<file path="src/rtl/dac_stream_tx.sv">
// dac_stream_tx: one DAC channel. Signed samples arrive over a valid/ready
// handshake and are buffered in a small FIFO. They are played out at a
// programmable rate as offset-binary words, together with a latch clock whose
// rising edge sits inside each sample period.
//
// state | meaning
// IDLE  | stopped; FIFO flushed, DAC held at mid-scale, latch clock low
// PRIME | accepting samples; waiting for the FIFO to reach half full
// RUN   | playing out one sample per period; underflows counted when empty
module dac_stream_tx #(
    parameter int DATA_W     = 14,
    parameter int FIFO_DEPTH = 16,
    parameter int DIV_W      = 16
) (
    input  logic                          clk,
    input  logic                          reset,
    input  logic                          enable,
    input  logic [DIV_W-1:0]              rate_div,
    input  logic [DATA_W-1:0]             s_data,
    input  logic                          s_valid,
    output logic                          s_ready,
    output logic [DATA_W-1:0]             dac_data,
    output logic                          dac_clk,
    output logic [$clog2(FIFO_DEPTH):0]   fifo_level,
    output logic [15:0]                   underflow_cnt,
    output logic                          busy
);

    localparam int AW = $clog2(FIFO_DEPTH);
    localparam int LW = AW + 1;
    localparam logic [DATA_W-1:0] MID       = {1'b1, {(DATA_W-1){1'b0}}};
    localparam logic [LW-1:0]     HALF_LVL  = LW'(FIFO_DEPTH / 2);
    localparam logic [LW-1:0]     FULL_LVL  = LW'(FIFO_DEPTH);

    typedef enum logic [1:0] {
        IDLE  = 2'd0,
        PRIME = 2'd1,
        RUN   = 2'd2
    } state_t;

    state_t            state, state_next;
    logic [DIV_W-1:0]  p_div, p_div_next;
    logic [DIV_W-1:0]  cnt, cnt_next;
    logic [DIV_W-1:0]  half_per;
    logic              dac_clk_next;

    logic [DATA_W-1:0] mem [FIFO_DEPTH];
    logic [AW-1:0]     wr_ptr, rd_ptr;
    logic [LW-1:0]     level_calc;
    logic [DATA_W-1:0] head;
    logic              push, pop, tick, fifo_empty, underflow_evt;

    // Handshake and FIFO status come from registered state only.
    assign s_ready       = (state != IDLE) && (fifo_level != FULL_LVL);
    assign busy          = (state != IDLE);
    assign fifo_empty    = (fifo_level == '0);
    assign push          = s_valid && s_ready;
    assign tick          = (state == RUN) && enable && (cnt == p_div);
    assign pop           = tick && !fifo_empty;
    assign underflow_evt = tick && fifo_empty;
    assign level_calc    = fifo_level + LW'(push) - LW'(pop);
    assign head          = mem[rd_ptr];

    // The latch clock goes high halfway through the period (rounded down), so
    // the word changing at cnt==0 gets H cycles of setup before the rising edge.
    assign half_per = DIV_W'(({1'b0, p_div} + 1'b1) >> 1);

    // Next state, latched period and period counter.
    always_comb begin
        state_next   = state;
        p_div_next   = p_div;
        cnt_next     = '0;
        dac_clk_next = 1'b0;
        unique case (state)
            IDLE: begin
                if (enable) state_next = PRIME;
            end
            PRIME: begin
                if (!enable) begin
                    state_next = IDLE;
                end else if (level_calc >= HALF_LVL) begin
                    state_next = RUN;
                    p_div_next = (rate_div == '0) ? DIV_W'(1) : rate_div;
                end
            end
            RUN: begin
                if (!enable) begin
                    state_next = IDLE;
                end else begin
                    cnt_next     = tick ? '0 : cnt + 1'b1;
                    dac_clk_next = (cnt_next >= half_per);
                end
            end
            default: state_next = IDLE;
        endcase
    end

    // State, period and counter registers.
    always_ff @(posedge clk) begin
        if (reset) begin
            state <= IDLE;
            p_div <= '0;
            cnt   <= '0;
        end else begin
            state <= state_next;
            p_div <= p_div_next;
            cnt   <= cnt_next;
        end
    end

    // FIFO storage; stale words are harmless because the pointers are reset.
    always_ff @(posedge clk) begin
        if (push) mem[wr_ptr] <= s_data;
    end

    // FIFO pointers and occupancy; leaving for IDLE discards the contents.
    always_ff @(posedge clk) begin
        if (reset || (state_next == IDLE)) begin
            wr_ptr     <= '0;
            rd_ptr     <= '0;
            fifo_level <= '0;
        end else begin
            if (push) wr_ptr <= wr_ptr + 1'b1;
            if (pop)  rd_ptr <= rd_ptr + 1'b1;
            fifo_level <= level_calc;
        end
    end

    // DAC word, latch clock and underflow counter.
    always_ff @(posedge clk) begin
        if (reset) begin
            dac_data      <= MID;
            dac_clk       <= 1'b0;
            underflow_cnt <= '0;
        end else begin
            dac_clk <= dac_clk_next;
            if (state_next == IDLE) begin
                dac_data <= MID;
            end else if (pop) begin
                dac_data <= {~head[DATA_W-1], head[DATA_W-2:0]};
            end
            if (underflow_evt && (underflow_cnt != 16'hFFFF)) begin
                underflow_cnt <= underflow_cnt + 16'd1;
            end
        end
    end

endmodule
</file>
<file path="config.mk">
export PLATFORM = ihp-sg13g2
export DESIGN_NAME = dac_stream_tx
export DESIGN_NICKNAME = d
export VERILOG_FILES = /design/src/rtl/dac_stream_tx.sv
export SDC_FILE = /design/constraint.sdc
export NUM_CORES = 1
export LEC_CHECK = 0
export ABC_AREA = 0
export BUFFER_PORTS_ARGS = -buffer_cell sg13g2_buf_2
export CAP_MARGIN = 20
export CORE_MARGIN = 35
export CORE_UTILIZATION = 25
export DETAILED_ROUTE_END_ITERATION = 16
export PLACE_DENSITY = 0.5
export SLEW_MARGIN = 20
export SYNTH_ARGS = -nofsm -noshare
export SYNTH_HDL_FRONTEND = slang
export SYNTH_SLANG_ARGS = --single-unit
</file>
<file path="constraint.sdc">
create_clock -name clk -period 2.3 [get_ports clk]
set_input_delay 0.575 -clock clk [delete_from_list [all_inputs] [get_ports clk]]
set_output_delay 0.575 -clock clk [all_outputs]
set_load 0.02 [all_outputs]
</file>
Word-level counts from Yosys, hierarchy flattened
Memory sizes are Yosys's and may differ from the RTL's. A register that Yosys moved wholly into a read port is not among the register bits.
Cells that the tools add are included.
{"block": "word_totals", "regBits": 78, "ramBits": 224, "output_inout_bits": 38, "elab_cells": 55, "memories": 1}
{"memory": "mem", "words": 16, "word_bits": 14, "read_ports": 1, "rd_ports_with_merged_regs": 1, "write_ports": 1, "line_no": "47", "text": "logic [DATA_W-1:0] mem [FIFO_DEPTH];"}
{"block": "op_classes", "addsub": 7, "magnitude_cmp": 2, "n_eq_ne": 5, "mux": 11, "bitwise": 3, "reduce_logical": 17}
{"operator": "adder 16 x 1 -> 16 bit (second input constant)", "count": 2}
{"operator": "2-to-1 mux 16 bit", "count": 2}
{"operator": "adder 16 x 1 -> 17 bit (second input constant)", "count": 1}
{"operator": "== test 16 bit", "count": 1}
{"operator": "greater-or-equal comparator 16 bit", "count": 1}
{"operator": "logical NOT 16 bit", "count": 1}
{"operator": "inequality test 16 bit (second input constant)", "count": 1}
{"operator": "adder 4 x 1 -> 4 bit (second input constant)", "count": 2}
{"operator": "2-to-1 mux 2 bit", "count": 4}
{"operator": "2-to-1 mux 4 bit", "count": 2}
{"operator": "logical AND 1 bit", "count": 7}
{"operator": "one-hot mux 2 bit (3 select lines)", "count": 1}
{"operator": "adder 5 x 1 -> 5 bit", "count": 1}
{"operator": "greater-or-equal comparator 5 x 4 -> 1 bit (second input constant)", "count": 1}
{"operator": "logical NOT 5 bit", "count": 1}
{"operator": "inequality test 5 bit (second input constant)", "count": 1}
{"operator": "subtractor 5 x 1 -> 5 bit", "count": 1}
{"operator": "logical NOT 2 bit", "count": 2}
{"operator": "inverter 1 bit", "count": 3}
{"operator": "AND reduction 3 bit", "count": 1}
{"operator": "OR reduction 3 bit", "count": 1}
{"operator": "== test 2 x 1 -> 1 bit (second input constant)", "count": 1}
{"operator": "== test 2 bit (second input constant)", "count": 1}
{"operator": "2-to-1 mux 1 bit", "count": 2}
{"operator": "4 further kinds", "count": 4}

Longest topological paths before layout
Gate-level depths: netlist of the first run.
{"block": "depth", "ltp_word": 12, "ltp_mapped": 13}

Least setup slack after synthesis of the first run
Ideal clock, no wire load.
{"block": "synth_path", "path_kind": "input -> register", "startpoint": "input port enable", "endpoint": "register p_div[13]", "setup_ns": 0.125, "arrival_time_ns": 1.854, "t_required_ns": 2.175, "setup_slack_ns": 0.321, "cell_stages": 11, "path_cell_list": "nand3_1 > nor2_1 > nand4_1 > buf_8 > or3_2 > nand4_1 > nand4_1 > buf_8 > buf_16 > mux2_1 > nor2b_2"}
{"block": "synth_between", "elab_chain_cells": 6}
{"element": "start: declaration", "line_no": "17", "text": "input logic enable,"}
{"element": "logical AND 1 bit (2 in a row)", "line_no": "58", "text": "assign tick = (state == RUN) && enable && (cnt == p_div);"}
{"element": "logical AND 1 bit", "line_no": "59", "text": "assign pop = tick && !fifo_empty;"}
{"element": "subtractor 5 x 1 -> 5 bit", "line_no": "61", "text": "assign level_calc = fifo_level + LW'(push) - LW'(pop);"}
{"element": "greater-or-equal comparator 5 x 4 -> 1 bit", "line_no": "81", "text": "end else if (level_calc >= HALF_LVL) begin"}
{"element": "AND reduction 3 bit (no line) *"}
{"element": "end signal: assignment", "line_no": "106", "text": "p_div <= p_div_next;"}
{"element": "end: declaration", "line_no": "42", "text": "logic [DIV_W-1:0] p_div, p_div_next;"}
Every way passes the cells marked *; elsewhere a longest branch is shown, timed or not.
A chain may end at the register's enable or synchronous reset.

Worst setup path after layout of the first run
{"block": "layout_path", "startpoint": "register p_div[0]", "endpoint": "register p_div[3]"}
{"block": "layout_between", "elab_chain_cells": 6}
{"element": "== test 16 bit", "line_no": "58"}
{"element": "logical AND 1 bit", "line_no": "58"}
{"element": "logical AND 1 bit", "line_no": "59"}
{"element": "subtractor 5 x 1 -> 5 bit", "line_no": "61"}
{"element": "greater-or-equal comparator 5 x 4 -> 1 bit", "line_no": "81"}
{"element": "AND reduction 3 bit (no line)"}
No other way between the ends.

==> results of run 1 <==
## critical path, delay by kind of cell (launching register included)
family	cells	cell delay, ps
and+or+nand+nor	6	960
DFF	1	250
buffers and inverters	2	240
muxes	1	200
xor gates and xnor gates	1	170
AOI/OAI and AO/OA	1	140
## flip-flops by register name (all words and copies together), names as in the netlist, named ones only
name	flops
wr_ptr	4
fifo_level	5
mem	224
dac_data	14
underflow_cnt	16
p_div	16
state	2
cnt	16
dac_clk	1
rd_ptr	4
## metal layers
layer | global-route usage | share of wire
Metal5 | 0 | 0
Metal4 | 0 | 0.0057
Metal3 | 0.0811 | 0.50
Metal2 | 0.0954 | 0.50
## path summary, 6_finish.rpt
path                               endpoint  cells after the start
worst min register to register  dac_data[4]                      2
worst max register to register     p_div[3]                     11
worst max-delay path               p_div[3]                     11
worst min-delay path            dac_data[4]                      2
## final cells by class
cell class	count	area [um2]
flip-flops and latches	306	15000
repair buffers	213	1720
inverters	22	122
tie cells	306	2220
clock buffers	50	2270
fillers	7092	77300
multi-input cells	762	11600
## cell families after synthesis
| group | Yosys count | share of synthesized area |
|---|---|---|
| flops | 306 | 0.533 |
| compound gates | 83 | 0.0297 |
| mux | 311 | 0.251 |
| buf+inv | 149 | 0.0547 |
| xor+xnor | 64 | 0.0330 |
| other cells | 1 | 0.000258 |
| simple gates | 304 | 0.0979 |
## placed cells by master (no fill, tap or decap), types with 10 or more instances in the layout
| cell type | count |
|---|---|
| xor2_1 | 27 |
| a21oi_1 | 35 |
| nand3_1 | 35 |
| o21ai_1 | 26 |
| nor2b_1 | 19 |
| buf_2 | 79 |
| mux4_1 | 70 |
| nor2_1 | 66 |
| dfrbpq_1 | 306 |
| nand2_1 | 70 |
| buf_1 | 131 |
| nor3_1 | 14 |
| mux2_1 | 233 |
| tiehi | 306 |
| and4_1 | 11 |
| xnor2_1 | 37 |
| buf_16 | 50 |
| nand2b_1 | 10 |
| inv_1 | 21 |
| and2_1 | 13 |
| nand4_1 | 25 |
## power by group
part | switching [mW] | internal (mW) | total, mW
clock | 1.66 | 3.16 | 4.83
combinational | 0.185 | 0.165 | 0.350
sequential | 0.0260 | 7.31 | 7.34
## through the flow
step                      power, mW  instance area, um2  setup WS (ps)  hold WS [ps]  std cells
after global placement         7.74               30600           94.9           285       1609
final                          12.5               32900            212           295       1659
after detailed placement       7.74               30600           86.2           292       1609
after CTS                      12.6               32900            199           299       1659
after global routing           12.8               32900           15.4           316       1659
after floorplan                7.64               30300            321           299       1523
## timing repair
| item | 4_1_cts | 5_1_grt |
|---|---|---|
| setup buffers | 0 | 0 |
| resized for setup | 0 | 0 |
| setup endpoints to repair | 0 | 1 |
==> results.json, run 1 <==
{
  "vias": 9781,
  "cp_max_fo": 8,
  "crit_chain": "xnor2_1, nand4_1, nor2_1, nand4_1, or4_2, a21o_1, nand4_1, buf_8, buf_2, mux2_2, nor2b_1",
  "hold_class": "reg -> reg",
  "n_antenna_cell": 0,
  "clk_latency_ps": 280,
  "die_x_um": 405,
  "nWellTaps": 0,
  "io_pins": 72,
  "synthDistinctLibCells": 42,
  "synth_ff_type": "dfrbpq_1",
  "cts_buffers": 48,
  "syn_area_mm2": 0.0281,
  "final_max_slew_viol_count": 0,
  "drtPass1Iterations": 4,
  "io_buffers": 71,
  "drc_errors": 0,
  "coreArea_mm2": 0.110,
  "area_growth_pct": 17.0,
  "rows": 87,
  "rsz0062_at_grt": "no",
  "fmax_ghz": 0.479,
  "worstMarginPinSlew_ps": 450,
  "root_buffer": "buf_16",
  "power.density_mw_per_mm2": 380,
  "clockBufferDepth": 3,
  "viasPerCell": 5.90,
  "yosysWarnings": 1,
  "synth_top_area_cell": "dfrbpq_1",
  "antenna_found_initial": 0,
  "maxSlewHeadroom": 0.821,
  "synth_largest_type_area_fraction": 0.533,
  "grt_max_degree": 9,
  "cpMostUsedCell": "nand4_1",
  "gp_congestion": 0.507,
  "reg2reg_slack_ps": 210,
  "synth_most_common_cell": "dfrbpq_1",
  "avgSynthCellArea_um2": 23.1,
  "initial_core_util": 0.255,
  "nets": 1693,
  "worstReg2RegStart": "p_div[0]",
  "ctsHtreeMaxLevel": 3,
  "wl_metal2_um": 27900,
  "finalCriticalPeriod_ps": 2090,
  "yosys_register_bits": 306,
  "worst_hold_startpoint": "dac_data[4]",
  "max_stage_delay_ps": 280,
  "cp.arrival_ps": 2240,
  "die_h_um": 405,
  "setup_tns_ps": 0,
  "setup_viol": 0,
  "start_kind": "register",
  "end_kind": "register",
  "fin_worst_skew_ps": 7.86,
  "netlist_top_cells_count": "dfrbpq_1 (306), mux2_1 (233), buf_1 (92)",
  "ant_nets": 0,
  "wl_metal3_um": 27800,
  "crit_slowest_cell": "or4_2",
  "grt_use_total": 0.0439,
  "post-route-util": 0.299,
  "cts_tree": "built",
  "wire_per_inst_um": 33.7,
  "ys_seq_area_frac": 0.533,
  "syn_inst": 1218,
  "first_iter_violations": 332,
  "dr_wl_metal4_um": 320,
  "min_period_over_period": 0.908,
  "irDropWorstVdd_v": 0.00561,
  "critPathLaunch": "p_div[0]",
  "grt_pass1_vias": 10800,
  "dieArea_mm2": 0.164,
  "dp_hpwl_um": 42800,
  "grt-ovfl-total": 0,
  "path_class": "reg -> reg",
  "grt_pass1_wl_um": 83000,
  "required_ps": 2450,
  "ctsHoldBuffers": 0,
  "cap_viol_max_count": 0,
  "clkSinkCount": 306,
  "clkTransAtPathRegs_ps": 30,
  "netlist_top_cells_area": "dfrbpq_1 (53%), mux2_1 (15%), mux4_1 (9.5%)",
  "hold_viol": 0,
  "drive_above_1_share": 0.0940,
  "drv_fanout": 0,
  "status": "finished clean",
  "leakagePower_nw": 5020,
  "wl_um": 56000
}
Note: power is estimated with default switching activity, not from simulation.
==> run 2: changes to the inputs <==
==> constraint.sdc (replaced) <==
create_clock -name clk -period 2.5 [get_ports clk]
set_input_delay 0.625 -clock clk [delete_from_list [all_inputs] [get_ports clk]]
set_output_delay 0.625 -clock clk [all_outputs]
set_load 0.02 [all_outputs]
==> run 2 against run 1 <==
- worst hold slack better by 2.1 ps
- highest routed layer is now Metal5
- sequential power down 8.0%
- sequential share of layout area about the same
- via count fell by 1.2%
- clock power fell by 8.3%
- global-route usage is 0.079 points lower
- core utilization hardly changed
==> results.json, run 2 (synthesis results as in run 1) <==
{
  "status": "finished clean",
  "io_buffers": 71,
  "wire_per_inst_um": 33.3,
  "fmax_ghz": 0.455,
  "reg2reg_slack_ps": 300,
  "grt_max_degree": 9,
  "required_ps": 2650,
  "drc_errors": 0,
  "die_x_um": 405,
  "ctsHtreeMaxLevel": 3,
  "layout_common_cells": "dfrbpq_1 (306), tiehi (306), mux2_1 (233)",
  "min_to": "dac_data[10]",
  "dp_cells": 1599,
  "leakagePower_nw": 5010,
  "grt_use_total": 0.0431,
  "dp_hpwl_um": 42200,
  "dp_slack_ps": 120,
  "maxSlewHeadroom": 0.802,
  "final_max_slew_viol_count": 0,
  "dieArea_mm2": 0.164,
  "cts_resized": 0,
  "regMostFlops": "mem",
  "r2r-end": "p_div[2]",
  "hold_class": "reg -> reg",
  "gp_congestion": 0.508,
  "setup_tns_ps": 0,
  "io_pins": 72,
  "root_buffer": "buf_16",
  "placed_area_mm2": 0.0306,
  "grt-ovfl-total": 0,
  "stdcell_count": 1650,
  "rows": 87,
  "drv_fanout": 0,
  "initial_core_util": 0.255,
  "path_class": "reg -> reg",
  "cp.arrival_ps": 2350,
  "clockBufferDepth": 3,
  "grt_pass1_wl_um": 82200,
  "irDropWorstVdd_v": 0.00589,
  "setup_viol": 0,
  "nWellTaps": 0,
  "ctsHoldBuffers": 0,
  "min_period_over_period": 0.880,
  "finalCriticalPeriod_ps": 2200,
  "n_antenna_cell": 0,
  "worstReg2RegStart": "cnt[0]",
  "antenna_found_initial": 0,
  "vias": 9664,
  "clkSinkCount": 306,
  "cts_tree": "built",
  "cap_viol_max_count": 0,
  "fin_area_mm2": 0.0329,
  "largest_register_ffs": 224,
  "cts_buffers": 48,
  "first_iter_violations": 315,
  "fin_ws_ps": 301,
  "worst_hold_startpoint": "dac_data[10]",
  "fin_worst_skew_ps": 6.73,
  "nets": 1684,
  "die_h_um": 405,
  "worstMarginPinSlew_ps": 496,
  "grt_pass1_vias": 10800,
  "rsz0062_at_grt": "no",
  "viasPerCell": 5.86,
  "wl_um": 55000,
  "cp_max_fo": 8,
  "start_kind": "register",
  "drive_above_1_share": 0.0994,
  "clk_latency_ps": 270,
  "clkTransAtPathRegs_ps": 30,
  "end_kind": "register",
  "coreArea_mm2": 0.110,
  "drtPass1Iterations": 4,
  "area_growth_pct": 16.9,
  "ant_nets": 0,
  "hold_viol": 0,
  "whs_path_depth": 2,
  "power.density_mw_per_mm2": 350,
  "r2r_cells": 11
}
-- run 2: cell types whose count changed in the layout (fill, tap and decap cells not counted) --
| cell | before | now |
|---|---|---|
| buf_2 | 79 | 84 |
| buf_1 | 131 | 114 |
| buf_8 | 1 | 2 |
| buf_4 | 2 | 4 |
-- run 2: critical path, cell delays in order, from the launching register on --
cell	delay [ps]
dfrbpq_1	260
xnor2_1	170
nand4_1	240
nor2_1	130
nand4_1	260
or4_2	290
a21o_1	140
nand4_1	60
buf_4	110
buf_2	150
mux2_2	200
nor2b_1	70
-- run 2: repair_timing --
action,CTS,global route
endpoints found under the hold margin,0,0
setup buffers,0,1
setup endpoints to repair,0,7
-- run 2: worst max-delay path by stage --
stage / from / endpoint / slack [ps] / depth (start not counted)
3_3_place_gp: enable / p_div[3] / 120 / 10
2_1_floorplan: enable / p_div[13] / 470 / 11
3_5_place_dp: enable / p_div[3] / 120 / 10
6_report: cnt[0] / p_div[2] / 300 / 11
5_1_grt: cnt[1] / dac_clk / 70 / 10
4_1_cts: cnt[0] / p_div[4] / 220 / 10
-- run 2: layout make-up --
type	count	area (um2)
inverter	22	122
clock buffer	50	2270
tie	306	2220
multi-input combinational	762	11600
timing repair buffer	204	1690
sequential	306	15000
fill	7116	77300
-- run 2: stage by stage --
step	power, mW	util	hold WS (ps)
floorplan	7.03	-	299
global placement	7.13	0.278	285
detailed placement	7.13	0.278	290
CTS	11.6	0.298	299
global route	11.8	0.298	311
finish	11.5	0.298	297
-- run 2: layer usage --
| metal | vias to the layer above | GRT usage | routed length, um | share of wire |
|---|---|---|---|---|
| Metal1 | 5201 | - | - | - |
| Metal2 | 4387 | 0.0942 | 27400 | 0.50 |
| Metal3 | 74 | 0.0792 | 27200 | 0.49 |
| Metal4 | 2 | 0 | 288 | 0.0052 |
| Metal5 | - | 0 | 28 | 0.00051 |
-- run 2: report_power, final --
group / internal [mW] / switching (mW)
clock: 2.91 / 1.51
sequential: 6.72 / 0.0253
combinational: 0.153 / 0.168
==> run 3: changes to the inputs <==
--- a/config.mk
+++ b/config.mk
@@ -11,7 +11,7 @@
 export CORE_MARGIN = 35
 export CORE_UTILIZATION = 25
 export DETAILED_ROUTE_END_ITERATION = 16
-export PLACE_DENSITY = 0.5
+export PLACE_DENSITY = 0.51
 export SLEW_MARGIN = 20
 export SYNTH_ARGS = -nofsm -noshare
 export SYNTH_HDL_FRONTEND = slang
==> constraint.sdc (replaced) <==
create_clock -name clk -period 2 [get_ports clk]
set_input_delay 0.5 -clock clk [delete_from_list [all_inputs] [get_ports clk]]
set_output_delay 0.5 -clock clk [all_outputs]
set_load 0.02 [all_outputs]
==> run 3 against run 2 <==
- routed wire length shrank 0.56%
- combinational power grew 24%
- critical path depth is the same
- core utilization grew 0.65 points
- first-iteration DRC count grew 13%
- sequential share of layout area shrank 0.96 points
- global-route usage is essentially flat
- critical endpoint unchanged
- highest routed layer is now Metal4
==> results.json, run 3 (synthesis results as in run 1) <==
{
  "initial_core_util": 0.255,
  "grt_pass1_wl_um": 81900,
  "maxSlewHeadroom": 0.789,
  "n_antenna_cell": 0,
  "wl_metal3_um": 26500,
  "ctsHoldBuffers": 0,
  "layout_common_cells": "tiehi (306), dfrbpq_1 (304), mux2_1 (233)",
  "final_common_cell": "tiehi",
  "cts_tree": "built",
  "route.top_layer_used": "Metal4",
  "clkSinkCount": 306,
  "required_ps": 2140,
  "dr_wl_metal4_um": 421,
  "crit_chain": "xnor2_1, nand4_1, nor2_1, nand4_1, or3_2, nand4_1, nand4_1, buf_8, buf_8, mux2_2, nor2b_1",
  "status": "finished clean",
  "finalCriticalPeriod_ps": 1930,
  "final_max_slew_viol_count": 0,
  "rows": 87,
  "worstMarginPinSlew_ps": 528,
  "wire_per_inst_um": 31.8,
  "fmax_ghz": 0.518,
  "dp_hpwl_um": 42400,
  "power.density_mw_per_mm2": 427,
  "grt-ovfl-total": 0,
  "wl_um": 54600,
  "max_stage_delay_ps": 230,
  "viasPerCell": 5.77,
  "coreArea_mm2": 0.110,
  "dieArea_mm2": 0.164,
  "end_kind": "register",
  "fillCellCount": 7084,
  "cap_viol_max_count": 0,
  "ctsHtreeMaxLevel": 3,
  "antenna_found_initial": 0,
  "min_period_over_period": 0.965,
  "io_buffers": 71,
  "die_h_um": 405,
  "reg2reg_slack_ps": 70,
  "nets": 1749,
  "start_kind": "register",
  "drive_above_1_share": 0.114,
  "gp_congestion": 0.506,
  "crit_slowest_cell": "or3_2",
  "setup_viol": 0,
  "root_buffer": "buf_16",
  "drtPass1Iterations": 4,
  "ant_nets": 0,
  "clk_latency_ps": 270,
  "largest_register_ffs": 224,
  "io_pins": 72,
  "critPathTopFamily": "simple AND/OR/NAND/NOR gates",
  "dp_slack_ps": -41.1,
  "grt_use_total": 0.0428,
  "die_x_um": 405,
  "wl_metal2_um": 27800,
  "drc_errors": 0,
  "vias": 9901,
  "clkTransAtPathRegs_ps": 20,
  "area_growth_pct": 19.5,
  "fin_ws_ps": 70.7,
  "first_iter_violations": 357,
  "drv_fanout": 0,
  "grt_pass1_vias": 11000,
  "cts_buffers": 48,
  "cp_max_fo": 6,
  "irDropWorstVdd_v": 0.00717,
  "hold_viol": 0,
  "leakagePower_nw": 4980,
  "whs_ps": 289,
  "hold_class": "reg -> reg",
  "regMostFlops": "mem",
  "nWellTaps": 0,
  "rsz0062_at_grt": "yes",
  "fin_worst_skew_ps": 6.26,
  "crit_buf_inv": 2,
  "path_class": "reg -> reg",
  "clockBufferDepth": 3,
  "grt_max_degree": 9,
  "cpMostUsedCell": "nand4_1",
  "cp.arrival_ps": 2070
}
[run 3: cell types whose count changed in the layout (fill, tap and decap cells not counted), moves of 2 or more]
| cell | previous run | this run |
|---|---|---|
| buf_1 | 114 | 155 |
| buf_2 | 84 | 97 |
| buf_4 | 4 | 10 |
| buf_8 | 2 | 5 |
| buf_16 | 50 | 52 |
| dfrbpq_1 | 306 | 304 |
| dfrbpq_2 | 0 | 2 |
| nor3_1 | 14 | 12 |
| nor3_2 | 2 | 4 |
| nor4_1 | 8 | 6 |
| nor4_2 | 1 | 3 |
[run 3: cell type report]
type	instances	area (um2)	share of cell area
sequential	306	15000	0.447
multi-input combinational	762	11600	0.346
timing repair buffer	269	2360	0.0702
clock buffer	50	2270	0.0675
tie	306	2220	0.0661
inverter	22	122	0.00362
clock inverter	1	5.44	0.000162
[run 3: report_power, final]
| part | total, mW | internal, mW | switching (mW) |
|---|---|---|---|
| sequential | 8.44 | 8.41 | 0.0303 |
| combinational | 0.398 | 0.191 | 0.207 |
| clock | 5.52 | 3.64 | 1.88 |
[run 3: routing by layer]
metal,GRT usage,up-vias
Metal1,-,5331
Metal2,0.0964,4496
Metal3,0.0766,74
Metal4,0,0
Metal5,0,-
[run 3: path summary, 6_finish.rpt]
kind | to | start | cells after the start
max | p_div[2] | cnt[1] | 11
min | dac_data[4] | dac_data[4] | 2
max reg2reg | p_div[2] | cnt[1] | 11
min reg2reg | dac_data[4] | dac_data[4] | 2
[run 3: what timing repair did]
item	4_1_cts	5_1_grt
endpoints found under the setup margin	0	31
setup buffers	0	10
resized for setup	0	14
[run 3: metrics by stage]
stage / TNS (ps) / instance area [um2] / power, mW / utilization / cells
4_1_cts: 0 / 33400 / 14.5 / 0.303 / 1706
2_1_floorplan: 0 / 30300 / 8.78 / - / 1523
3_3_place_gp: -171 / 31100 / 8.90 / 0.283 / 1655
6_report: 0 / 33600 / 14.4 / 0.305 / 1716
5_1_grt: -389 / 33600 / 14.7 / 0.305 / 1716
3_5_place_dp: -148 / 31100 / 8.90 / 0.283 / 1655
[run 3: worst reg2reg max path: cells and delay by family, from the launching register on]
| family | cells | stage delay [ps] |
|---|---|---|
| mux | 1 | 140 |
| xor+xnor | 1 | 130 |
| flops | 1 | 210 |
| simple gates | 7 | 1080 |
| buf+inv | 2 | 230 |
